## config.mk

```make
export PLATFORM = asap7
export DESIGN_NAME = alu_mul_sequencer
export DESIGN_NICKNAME = d
export VERILOG_FILES = /design/src/rtl/alu_mul_sequencer.sv
export SDC_FILE = /design/constraint.sdc
export NUM_CORES = 1
export LEC_CHECK = 0
export BUFFER_PORTS_ARGS = -buffer_cell BUFx2_ASAP7_75t_R
export CAP_MARGIN = 20
export CORE_MARGIN = 1.5
export CORE_UTILIZATION = 53
export CORNER = TC
export DETAILED_ROUTE_END_ITERATION = 16
export PLACE_DENSITY = 0.87
export SLEW_MARGIN = 5
export SYNTH_ARGS = -nofsm -noshare
export SYNTH_HDL_FRONTEND = slang
export SYNTH_SLANG_ARGS = --single-unit
```

## constraint.sdc

```tcl
# times in ps, capacitances in fF
create_clock -name clk -period 375 [get_ports clk]
set_clock_uncertainty 20 [all_clocks]
set_input_delay 112.5 -clock clk [delete_from_list [all_inputs] [get_ports clk]]
set_output_delay 112.5 -clock clk [all_outputs]
set_load 0.5 [all_outputs]
```

## src/rtl/alu_mul_sequencer.sv

```systemverilog
// Shift-add multiplier producing the low WIDTH bits of a product.
// While busy it owns the ALU inputs and uses the external ALU as its adder.
module alu_mul_sequencer #(
    parameter int WIDTH = 32,
    parameter int CNT_W = 6     // 2**CNT_W must exceed WIDTH
) (
    input  logic             clk,
    input  logic             rst_n,
    input  logic             start,
    input  logic [WIDTH-1:0] multiplicand,
    input  logic [WIDTH-1:0] multiplier,
    output logic             busy,
    output logic             done,
    output logic [WIDTH-1:0] product,
    output logic [WIDTH-1:0] alu_operand_A,
    output logic [WIDTH-1:0] alu_operand_B,
    output logic [2:0]       alu_operation,
    input  logic [WIDTH-1:0] alu_result
);

    typedef enum logic [1:0] {
        ST_IDLE = 2'd0,
        ST_RUN  = 2'd1,
        ST_DONE = 2'd2
    } state_t;

    localparam logic [2:0]       OP_ADD   = 3'b010;
    localparam logic [2:0]       OP_NONE  = 3'b000;
    localparam logic [CNT_W-1:0] LAST_CNT = CNT_W'(WIDTH - 1);

    state_t           state_reg;
    logic [WIDTH-1:0] acc_reg;
    logic [WIDTH-1:0] mcand_reg;
    logic [WIDTH-1:0] mplier_reg;
    logic [CNT_W-1:0] cnt_reg;
    logic             busy_reg;
    logic             done_reg;
    logic [2:0]       alu_op_reg;

    logic [WIDTH-1:0] mplier_shr;
    logic             run_last;

    // Stop as soon as no multiplier bits remain, so short multipliers finish early.
    assign mplier_shr = mplier_reg >> 1;
    assign run_last   = (mplier_shr == '0) || (cnt_reg == LAST_CNT);

    assign busy          = busy_reg;
    assign done          = done_reg;
    assign product       = acc_reg;
    assign alu_operand_A = acc_reg;
    assign alu_operand_B = mcand_reg;
    assign alu_operation = alu_op_reg;

    always_ff @(posedge clk) begin
        if (!rst_n) begin
            state_reg  <= ST_IDLE;
            acc_reg    <= '0;
            mcand_reg  <= '0;
            mplier_reg <= '0;
            cnt_reg    <= '0;
            busy_reg   <= 1'b0;
            done_reg   <= 1'b0;
            alu_op_reg <= OP_NONE;
        end else begin
            case (state_reg)
                ST_IDLE: begin
                    if (start) begin
                        acc_reg    <= '0;
                        mcand_reg  <= multiplicand;
                        mplier_reg <= multiplier;
                        cnt_reg    <= '0;
                        busy_reg   <= 1'b1;
                        if (multiplier == '0) begin
                            state_reg  <= ST_DONE;
                            done_reg   <= 1'b1;
                            alu_op_reg <= OP_NONE;
                        end else begin
                            state_reg  <= ST_RUN;
                            alu_op_reg <= OP_ADD;
                        end
                    end
                end

                ST_RUN: begin
                    // The ALU sums acc + mcand combinationally; keep it only for set bits.
                    if (mplier_reg[0]) begin
                        acc_reg <= alu_result;
                    end
                    mcand_reg  <= mcand_reg << 1;
                    mplier_reg <= mplier_shr;
                    cnt_reg    <= cnt_reg + 1'b1;
                    if (run_last) begin
                        state_reg  <= ST_DONE;
                        done_reg   <= 1'b1;
                        alu_op_reg <= OP_NONE;
                    end
                end

                ST_DONE: begin
                    state_reg <= ST_IDLE;
                    busy_reg  <= 1'b0;
                    done_reg  <= 1'b0;
                end

                default: begin
                    state_reg  <= ST_IDLE;
                    busy_reg   <= 1'b0;
                    done_reg   <= 1'b0;
                    alu_op_reg <= OP_NONE;
                end
            endcase
        end
    end

endmodule

```

# Word-level counts from Yosys, hierarchy flattened
# Cells that the tools add are included.
[word_totals]
reg_bits = 109
output_inout_bits = 101
elab_cells = 52
[classes]
add_sub_neg = 1
n_eq_ne = 7
muxes = 23
n_bitwise = 2
n_reduce_logical = 11
[ops]
columns = ["operator", "n"]
rows = [
  ["$pmux 32 s2", 3],
  ["$mux 32", 4],
  ["$logic_not 32->1", 2],
  ["$pmux 6 s2", 1],
  ["$pmux 3 s3", 1],
  ["$reduce_and 3->1", 3],
  ["$mux 2", 4],
  ["$ne 2x2->1 const B", 4],
  ["$add 6x1->6 const B", 1],
  ["$eq 6x5->1 const B", 1],
  ["$mux 3", 2],
  ["$mux 6", 1],
  ["$reduce_and 2->1", 3],
  ["$mux 1", 4],
  ["$pmux 1 s2", 2],
  ["$pmux 2 s2", 1],
  ["$eq 2x1->1 const B", 1],
  ["$eq 2x2->1 const B", 1],
  ["$logic_not 2->1", 1],
  ["$not 1->1", 2],
  ["$reduce_bool 2->1", 1],
  ["$logic_or 1x1->1", 1],
]

# Longest topological paths before layout
# Gate-level depths: netlist (run 1).
[logic_depth]
ltp_word = 4
depth_mapped = 7

# Worst setup path after synthesis (run 1)
# Ideal clock, no wire load.
[synth_timing]
path_kind = "input-to-reg"
from = "in multiplier[16]"
to = "reg done_reg (netlist: done)"
t_arrival_ps = 313.4
t_required_ps = 348.2
path_slack_ps = 34.8
cell_stages = 5
path_buffers = 0
path_cell_list = "OR4x1 > OR5x1 > OR4x1 > AO221x1 > AO33x2"
[synth_between]
elab_chain_len = 3
[synth_lines]
columns = ["element", "line_no", "rtl"]
rows = [
  ["start, declared", "11", "input logic [WIDTH-1:0] multiplier,"],
  ["$logic_not 32->1", "73", "if (multiplier == '0) begin"],
  ["$ne 2x2->1 (no line)", "--", ""],
  ["$reduce_and 3->1 (no line)", "--", ""],
  ["end signal, assigned", "75", "done_reg <= 1'b1;"],
  ["end signal, assigned", "94", "done_reg <= 1'b1;"],
  ["end signal, assigned", "102", "done_reg <= 1'b0;"],
  ["end, declared", "37", "logic done_reg;"],
]
# Every way passes these cells.
# A chain may end at the register's enable or synchronous reset.

# Final worst setup path (run 1)
[layout_timing]
from = "reg state_reg[0]"
to = "reg mplier_reg[23]"
[layout_between]
elab_chain_len = 3
elab_cells_between_ends = 6
[layout_lines]
columns = ["element", "line_no", "rtl"]
rows = [
  ["start, declared", "31", "state_t state_reg;"],
  ["start signal, assigned", "56", "state_reg <= ST_IDLE;"],
  ["start signal, assigned", "74", "state_reg <= ST_DONE;"],
  ["start signal, assigned", "78", "state_reg <= ST_RUN;"],
  ["$eq 2x1->1 / $logic_not 2->1 (equally long branches)", "65", "case (state_reg)"],
  ["$reduce_bool 2->1 (no line) / $ne 2x2->1 (equally long branches)", "--", ""],
  ["$reduce_and 2->1 (no line)", "--", ""],
  ["end signal, assigned", "70", "mplier_reg <= multiplier;"],
  ["end signal, assigned", "90", "mplier_reg <= mplier_shr;"],
  ["end, declared", "34", "logic [WIDTH-1:0] mplier_reg;"],
]
# Parallel ways exist; a longest one is shown, timed or not.

==> results of run 1 <==
per-layer routing:
| layer | up-vias | share of wire [%] | GRT usage [%] |
|---|---|---|---|
| M1 | 2393 | - | - |
| M2 | 3186 | 37 | 20.8 |
| M3 | 430 | 45 | 17.6 |
| M4 | 118 | 11 | 3.13 |
| M5 | 0 | 6.9 | 4.29 |
| M6 | 0 | 0 | 0 |
| M7 | - | 0 | 0 |
synth_stat cells:
master | instances | area [um^2]
NAND2x1 | 71 | 6.21
AO32x1 | 2 | 0.233
BUFx3 | 3 | 0.262
INVx1 | 74 | 3.24
OA21x2 | 35 | 3.57
BUFx2 | 79 | 5.76
AO21x1 | 13 | 1.14
AND2x2 | 5 | 0.437
OR3x1 | 5 | 0.437
AND3x1 | 48 | 4.20
INVx2 | 1 | 0.0583
OAI21x1 | 4 | 0.467
AO221x1 | 2 | 0.292
AO33x2 | 2 | 0.292
AND4x1 | 9 | 0.919
OR5x1 | 5 | 0.583
TIELOx1 | 1 | 0.0437
NOR2x1 | 36 | 3.15
AOI211x1 | 51 | 8.92
OR4x1 | 7 | 0.714
OA211x2 | 64 | 7.46
DFFHQNx1 | 107 | 31.2
final cells by class:
cell class | count | area, um^2 | share of cell area (%)
tie | 2 | 0.0875 | 0.0935
timing repair buffer | 209 | 15.9 | 17.0
sequential | 107 | 31.2 | 33.3
inverter | 75 | 3.31 | 3.54
tap | 88 | 2.57 | 2.74
multi-input combinational | 359 | 39.0 | 41.7
clock buffer | 13 | 1.39 | 1.48
clock inverter | 1 | 0.102 | 0.109
final timing paths:
| check | slack [ps] | endpoint | start |
|---|---|---|---|
| hold / removal | 39 | alu_operand_B[20]$_SDFFE_PN0P_ | alu_operand_B[20]$_SDFFE_PN0P_ |
| setup / recovery | 29 | mplier_reg[23]$_SDFFE_PN0P_ | state_reg[0]$_SDFFE_PN0P_ |
| setup reg to reg | 29 | mplier_reg[23]$_SDFFE_PN0P_ | state_reg[0]$_SDFFE_PN0P_ |
| hold reg to reg | 39 | alu_operand_B[20]$_SDFFE_PN0P_ | alu_operand_B[20]$_SDFFE_PN0P_ |
power groups by stage:
stage | clock [mW] | combinational, mW | sequential, mW
after floorplan | 0 | 0.169 | 0.419
after global placement | 0 | 0.216 | 0.422
after detailed placement | 0 | 0.220 | 0.423
after CTS | 0.174 | 0.221 | 0.409
after global routing | 0.183 | 0.232 | 0.411
final | 0.173 | 0.221 | 0.409
cell families after synthesis:
family / Yosys count / synth area share (%)
DFF: 107 / 39.2
and+or+nand+nor: 186 / 20.9
AOI/OAI and AO/OA: 173 / 28.1
buffers and inverters: 157 / 11.7
other: 1 / 0.0550
metrics by stage:
stage / power [mW] / instances / hold WS [ps] / setup slack, ps
after detailed placement: 0.643 / 840 / 39.1 / 2.32
final: 0.802 / 854 / 39.0 / 28.8
after CTS: 0.804 / 854 / 39.3 / 37.6
after global placement: 0.638 / 840 / 38.2 / 1.99
after floorplan: 0.587 / 625 / 36.4 / 34.8
after global routing: 0.825 / 854 / 40.9 / 21.0
==> reports/results.ini, run 1 <==
[clock_tree]
clkLatencyLatePin_ps=67
htreeDepth=3
cts_resized=0
cts_sinks=107
cts.reportedPaths.clkPinSlew_ps=29
tritoncts=built
cts_hold_buf=0
cts_setup_buffers=0
clock_tree.buffer_depth=2
clockRootBuffer=BUFx4
numCtsBuffers=9

[floorplan]
die_h_um=15.3
initial_core_util_pct=54.9
die-area_um2=233
ios=200
fp.dieW_um=15.3
rows=44
fp.coreArea_um2=145

[drt]
dr.pass1.iters=4
wl_m2_um=688
drt_iter0_drc=208
route.m3.wl_um=830
drc=0
vias=6127
wl_per_cell_um=2.17
drt-total-wl_mm=1.85
viasPerCell=7.17
wl_m4_um=206
postRouteAntennaNets=0

[layout]
final_util_pct=64.5
fill_cells=755
area_growth_syn_to_layout_pct=17.5
fin_nets=862
final_area_um2=93.6
layout_common_cells=199 x BUFx2, 107 x DFFHQNx1, 73 x INVx1
final_common_cell=BUFx2
drive_gt1_share_pct=43.2
num_antenna_cells=0

[sta]
fmax_ghz=2.89
rsz0062_at_grt=no
worst_pin_slew_ps=148
maxSlewViolCount=0
fin_tns_setup_ps=0
slew_headroom_pct=53.6
finalHoldViolCount=0
fin_crit_ps=346
min_period_over_period_pct=92.3
setup_viol=0

[logic_synthesis]
yosysSeqAreaShare_pct=39.2
yosys_warnings=1
synthCells=624
synth_cell_types=22
syn_area_per_cell_um2=0.128
ys_ff_latch=107
syn_area_um2=79.6

[global_routing]
grt_usage_pct=9.37
grt_pass1_vias=5767
grt_pass1_wl_mm=2.86
grt-ovfl-total=0
grt_max_degree=78

[setup_path]
crit_type=reg2reg
worstPathMaxFanout=72
worst-path-stages=6
r2r_cells=6
path_cells=INVx2 -> NAND2x1 -> BUFx6f -> NAND2x1 -> OA211x2 -> AOI211x1
critical_path_arrival_ps=378
crit_path_top_delay_cell=DFFHQNx1
worstSetupStartpointType=flop
crit_path_frequent_cell=NAND2x1
crit_required_ps=407
worstSetupEndpointType=flop
crit_buf_inv=2
max_stage_delay_ps=77
cpLargestDelayFamily=buffers and inverters

[placed_design]
hpwl_mm=1.39
place_area_um2=92.1
port_buffers=197
place_congestion=0.572

[power]
p_seq_share_pct=51.0
p_comb_share_pct=27.5
p_sw_mw=0.247
pwr-share-clk_pct=21.5
p_int_mw=0.556
cellLeakagePower_nw=77.2
powerDensity_mw_per_mm2=8570
p_sw_share_pct=30.7
vdd_drop_max_uv=2450

[min_path]
whs_path_depth=1
hold_class=reg2reg

[outcome]
outcome=finished, final reports clean

[job]
drv_cap=0

(Power assumes the default switching activity.)
==> run 2: changes to the inputs <==
--- a/config.mk
+++ b/config.mk
@@ -7,6 +7,7 @@
 export LEC_CHECK = 0
 export BUFFER_PORTS_ARGS = -buffer_cell BUFx2_ASAP7_75t_R
 export CAP_MARGIN = 20
+export CORE_ASPECT_RATIO = 0.5
 export CORE_MARGIN = 1.5
 export CORE_UTILIZATION = 53
 export CORNER = TC
==> run 2 against run 1 <==
The run now ends with negative setup slack unresolved. Count of clock-buffer cells in the layout down 2. Non-clock buffer count down 1. Worst setup slack worse by 40 ps. Power up 0.86%. Worst hold slack better by 0.55 ps. First-iteration DRC count up 6.7%. Highest routed layer unchanged.
==> reports/results.ini, run 2 (same netlist as run 1, synthesis figures left out) <==
[outcome]
outcome=complete, but fails checks
violations=negative setup slack

[drt]
wl_m2_um=647
drc=0
vias=6078
viasPerCell=7.33
dr.pass1.iters=4
drt_iter0_drc=222
route.m3.wl_um=768
postRouteAntennaNets=0
drt-total-wl_mm=1.73
wl_m4_um=177
wl_per_cell_um=2.09

[power]
cellLeakagePower_nw=77.3
p_sw_mw=0.259
p_int_mw=0.550
p_comb_share_pct=27.1
pwr-share-clk_pct=22.4
p_seq_share_pct=50.5
vdd_drop_max_uv=2530
p_sw_share_pct=32.0
powerDensity_mw_per_mm2=8690

[clock_tree]
clock_tree.buffer_depth=2
htreeDepth=3
cts_sinks=107
clockRootBuffer=BUFx4
cts.reportedPaths.clkPinSlew_ps=31
numCtsBuffers=9
clkLatencyLatePin_ps=68
cts_hold_buf=0
tritoncts=built

[layout]
layout_common_cells=198 x BUFx2, 106 x DFFHQNx1, 73 x INVx1
final_common_cell=BUFx2
fin_nets=861
final_cells=829
area_growth_syn_to_layout_pct=16.9
drive_gt1_share_pct=43.4
num_antenna_cells=0

[sta]
fin_tns_setup_ps=-69.8
setup_viol=14
layout_setup_ws_ps=-11.0
finalHoldViolCount=0
worst_pin_slew_ps=236
rsz0062_at_grt=no
min_period_over_period_pct=103
fmax_ghz=2.59
slew_headroom_pct=26.2
fin_crit_ps=386
maxSlewViolCount=0

[setup_path]
worstPathMaxFanout=115
crit_required_ps=407
r2r_start=state_reg[0]$_SDFFE_PN0P_
crit_type=reg2reg
worstSetupEndpointType=flop
worstSetupStartpointType=flop
crit_start=state_reg[0]$_SDFFE_PN0P_
r2r_cells=5
critical_path_arrival_ps=418
r2r-end=alu_operand_B[1]$_SDFFE_PN0P_
r2r_setup_slack_ps=-11
critical_path.endpoint=alu_operand_B[1]$_SDFFE_PN0P_

[global_routing]
grt_pass1_vias=5695
grt_usage_pct=8.74
grt-ovfl-total=0
grt_max_degree=116
grt_pass1_wl_mm=2.77

[floorplan]
initial_core_util_pct=55.0
fp.dieW_um=20.3
fp.coreArea_um2=145
die_h_um=11.7
ios=200
die-area_um2=237
rows=31

[min_path]
hold_class=reg2reg

[job]
drv_cap=0

[placed_design]
dp.cells=813
place_congestion=0.545
port_buffers=197
hpwl_mm=1.29

[run 2: routing by layer]
layer / part of all wire [%] / vias up / global-route usage, %
M7: 0 / - / 0
M6: 0 / 0 / 0
M5: 8.0 / 0 / 3.97
M4: 10 / 135 / 2.68
M3: 44 / 409 / 16.1
M2: 37 / 3141 / 20.1
M1: - / 2393 / -
[run 2: power groups by stage]
stage | clock network [mW] | registers [mW] | logic [mW]
6_report | 0.182 | 0.408 | 0.219
3_3_place_gp | 0 | 0.422 | 0.217
4_1_cts | 0.184 | 0.408 | 0.220
3_5_place_dp | 0 | 0.423 | 0.219
5_1_grt | 0.194 | 0.411 | 0.231
2_1_floorplan | 0 | 0.419 | 0.169
[run 2: final cells by class]
class	count	area [um^2]
Clock buffer	11	1.11
Tap cell	62	1.81
Timing Repair Buffer	208	15.7
Clock inverter	5	0.773
Multi-Input combinational cell	359	39.0
Inverter	75	3.31
Sequential cell	107	31.2
Fill cell	740	51.6
Tie cell	2	0.0875
[run 2: repair_timing]
item / in CTS / in global routing
resized for setup: 0 / 1
setup buffers: 0 / 0
setup endpoints to repair: 0 / 6
[run 2: worst max-delay path, stage by stage, from the launching register on]
cell      delay [ps]
DFFHQNx2          80
INVx2             40
NAND2x1           24
BUFx10            40
OA211x2           78
AOI211x1          16
[run 2: metrics by stage]
stage / hold slack, ps / util [%] / power, mW / area (um^2) / worst slack [ps]
2_1_floorplan: 36.4 / - / 0.587 / 79.6 / 34.8
3_3_place_gp: 38.0 / 63.0 / 0.639 / 91.2 / 4.63
3_5_place_dp: 39.5 / 63.0 / 0.641 / 91.2 / 3.87
4_1_cts: 39.6 / 64.3 / 0.812 / 93.0 / 30.3
5_1_grt: 43.4 / 64.3 / 0.836 / 93.1 / 6.97
6_report: 39.6 / 64.3 / 0.809 / 93.1 / -11.0
[run 2: worst min path at each step]
stage	start	cells past startpoint	end	slack (ps)
6_report	alu_operand_B[20]$_SDFFE_PN0P_	1	alu_operand_B[20]$_SDFFE_PN0P_	40
5_1_grt	alu_operand_B[20]$_SDFFE_PN0P_	1	alu_operand_B[20]$_SDFFE_PN0P_	43
4_1_cts	alu_operand_B[20]$_SDFFE_PN0P_	1	alu_operand_B[20]$_SDFFE_PN0P_	40
3_5_place_dp	alu_operand_B[20]$_SDFFE_PN0P_	1	alu_operand_B[20]$_SDFFE_PN0P_	40
3_3_place_gp	alu_operand_B[20]$_SDFFE_PN0P_	1	alu_operand_B[20]$_SDFFE_PN0P_	38
2_1_floorplan	alu_operand_B[20]$_SDFFE_PN0P_	1	alu_operand_B[20]$_SDFFE_PN0P_	36
==> run 3: changes to the inputs <==
--- a/config.mk
+++ b/config.mk
@@ -5,14 +5,15 @@
 export SDC_FILE = /design/constraint.sdc
 export NUM_CORES = 1
 export LEC_CHECK = 0
+export ABC_AREA = 1
 export BUFFER_PORTS_ARGS = -buffer_cell BUFx2_ASAP7_75t_R
 export CAP_MARGIN = 20
 export CORE_ASPECT_RATIO = 0.5
 export CORE_MARGIN = 1.5
-export CORE_UTILIZATION = 53
+export CORE_UTILIZATION = 40
 export CORNER = TC
 export DETAILED_ROUTE_END_ITERATION = 16
-export PLACE_DENSITY = 0.87
+export PLACE_DENSITY = 0.7
 export SLEW_MARGIN = 5
 export SYNTH_ARGS = -nofsm -noshare
 export SYNTH_HDL_FRONTEND = slang
==> run 3 against run 2 <==
The run now ends clean. Clock power rose by 24%. Count of clock-buffer cells in the layout increased by 4. Core utilization shrank 17 points. Sequential share of layout area fell by 1.1 points. Largest cell class unchanged. Largest power group unchanged.
==> reports/results.ini, run 3 <==
[clock_tree]
clockRootBuffer=BUFx4
cts.reportedPaths.clkPinSlew_ps=30
cts_setup_buffers=0
clock_tree.buffer_depth=2
numCtsBuffers=9
cts_hold_buf=0
tritoncts=built
cts_resized=0
htreeDepth=3
clkLatencyLatePin_ps=69
cts_sinks=107

[sta]
min_period_over_period_pct=84.7
finalHoldViolCount=0
fin_crit_ps=318
maxSlewViolCount=0
worst_pin_slew_ps=109
slew_headroom_pct=66.0
fmax_ghz=3.15
layout_setup_ws_ps=57.3
hold_ws_ps=44.2
rsz0062_at_grt=no
fin_tns_setup_ps=0
setup_viol=0

[outcome]
outcome=finished, final reports clean

[power]
powerDensity_mw_per_mm2=9840
vdd_drop_max_uv=2790
power_mw=0.945
cellLeakagePower_nw=81.2

[logic_synthesis]
synth.largest_area_cell=DFFHQNx1
yosysSeqAreaShare_pct=38.1
synth.top_cell.area_share_pct=38.1
async_flop_share_pct=0
yosysMostFrequentCell=DFFHQNx1
ys_ff_latch=107
synth-simple-area-share_pct=19.5
synthCells=695
synth_area_leaders=DFFHQNx1 38%, AO21x1 11%, NOR2x1 11%, OA211x2 9.2%, OA21x2 8.1%
synth_common_cells=107 x DFFHQNx1, 100 x AO21x1, 99 x NOR2x1
synth_comb_area_leader=compound AO/OA/AOI/OAI gates
synth_fa_ha_area_share_pct=0
yosys_warnings=1
synth_compound_area_share_pct=30.0
synth_cell_types=25
syn_area_per_cell_um2=0.118
syn_area_um2=82.0
synth_ff_type=DFFHQNx1
synth_xor_area_share_pct=0

[drt]
drc=0
wl_per_cell_um=2.00
drt_iter0_drc=189
dr.pass1.iters=3
vias=6219
postRouteAntennaNets=0
drt-total-wl_mm=1.83
viasPerCell=6.80

[global_routing]
grt_usage_pct=7.27
grt_pass1_wl_mm=2.91
grt-ovfl-total=0
grt_pass1_vias=5749
grt_max_degree=59

[setup_path]
crit_path_top_delay_cell=DFFHQNx1
crit_type=reg2reg
crit_required_ps=419
max_stage_delay_ps=68
worstSetupEndpointType=flop
worstSetupStartpointType=flop
path_cells=INVx1 -> NAND2x2 -> BUFx3 -> NOR2x1 -> AO21x1 -> OA211x2
worstPathMaxFanout=33
critical_path_arrival_ps=362

[floorplan]
fp.dieW_um=23.2
rows=37
die-area_um2=305
ios=200
initial_core_util_pct=40.6
fp.coreArea_um2=202
die_h_um=13.1

[placed_design]
place_congestion=0.523
hpwl_mm=1.38
port_buffers=197
pre_cts_slack_ps=28.5

[job]
drv_cap=0

[layout]
num_antenna_cells=0
drive_gt1_share_pct=44.1
final_common_cell=BUFx2
fin_nets=935
area_growth_syn_to_layout_pct=17.2
fill_cells=1069
layout_common_cells=198 x BUFx2, 107 x DFFHQNx1, 99 x NOR2x1, 99 x AO21x1, 80 x INVx1

[min_path]
hold_class=reg2reg

[run 3: cell types whose count changed in the layout (fill, tap and decap cells not counted), sizes merged, moves of 5 or more]
cell    previous run  this run
AND3              48         2
AO21              13       101
AOI211            51         1
BUF              219       226
NAND2             71        61
NOR2              36        99
OA21              35        65
OR4                7         0
OR5                5         0
[run 3: final timing paths]
check,from,to,slack (ps),cells after the start
setup / recovery,state_reg[0]$_SDFFE_PN0P_,mplier_reg[17]$_SDFFE_PN0P_,57,6
hold / removal,alu_operation[1]$_SDFFE_PN0P_,alu_operation[1]$_SDFFE_PN0P_,44,3
hold reg to reg,alu_operation[1]$_SDFFE_PN0P_,alu_operation[1]$_SDFFE_PN0P_,44,3
setup reg to reg,state_reg[0]$_SDFFE_PN0P_,mplier_reg[17]$_SDFFE_PN0P_,57,6
[run 3: metal layers]
metal	routed length, um	track usage (%)
M2	698	15.8
M3	839	13.5
M4	135	2.45
M5	158	3.97
M6	0	0
M7	0	0
[run 3: where the power goes]
group / internal, mW / switching, mW
Sequential: 0.396 / 0.0301
Combinational: 0.154 / 0.139
Clock: 0.115 / 0.111
[run 3: area by class of cell]
cell class                 count  area [um^2]  share of cell area [%]
clock inverter                 1       0.0729                  0.0759
tap                           74         2.16                    2.25
tie                            2       0.0875                  0.0911
multi-input combinational    423         40.6                    42.3
timing repair buffer         211         16.1                    16.7
sequential                   107         31.2                    32.5
clock buffer                  15         2.22                    2.31
inverter                      82         3.62                    3.76
[run 3: per-stage QoR]
step | cells | area, um^2 | utilization, %
2_1_floorplan | 696 | 82.0 | -
3_3_place_gp | 899 | 93.8 | 46.5
3_5_place_dp | 899 | 93.8 | 46.5
4_1_cts | 915 | 96.1 | 47.6
5_1_grt | 915 | 96.1 | 47.6
6_report | 915 | 96.1 | 47.6
[run 3: cell families after synthesis]
family	Yosys count
other	1
AO/OA/AOI/OAI	243
AND/OR/NAND/NOR	180
flip-flops	107
buffers and inverters	164
[run 3: critical path: cells and delay by family (launching register included)]
| kind | cells | cell delay (ps) |
|---|---|---|
| compound gates | 2 | 57 |
| buf+inv | 2 | 95 |
| flops | 1 | 68 |
| simple gates | 2 | 61 |
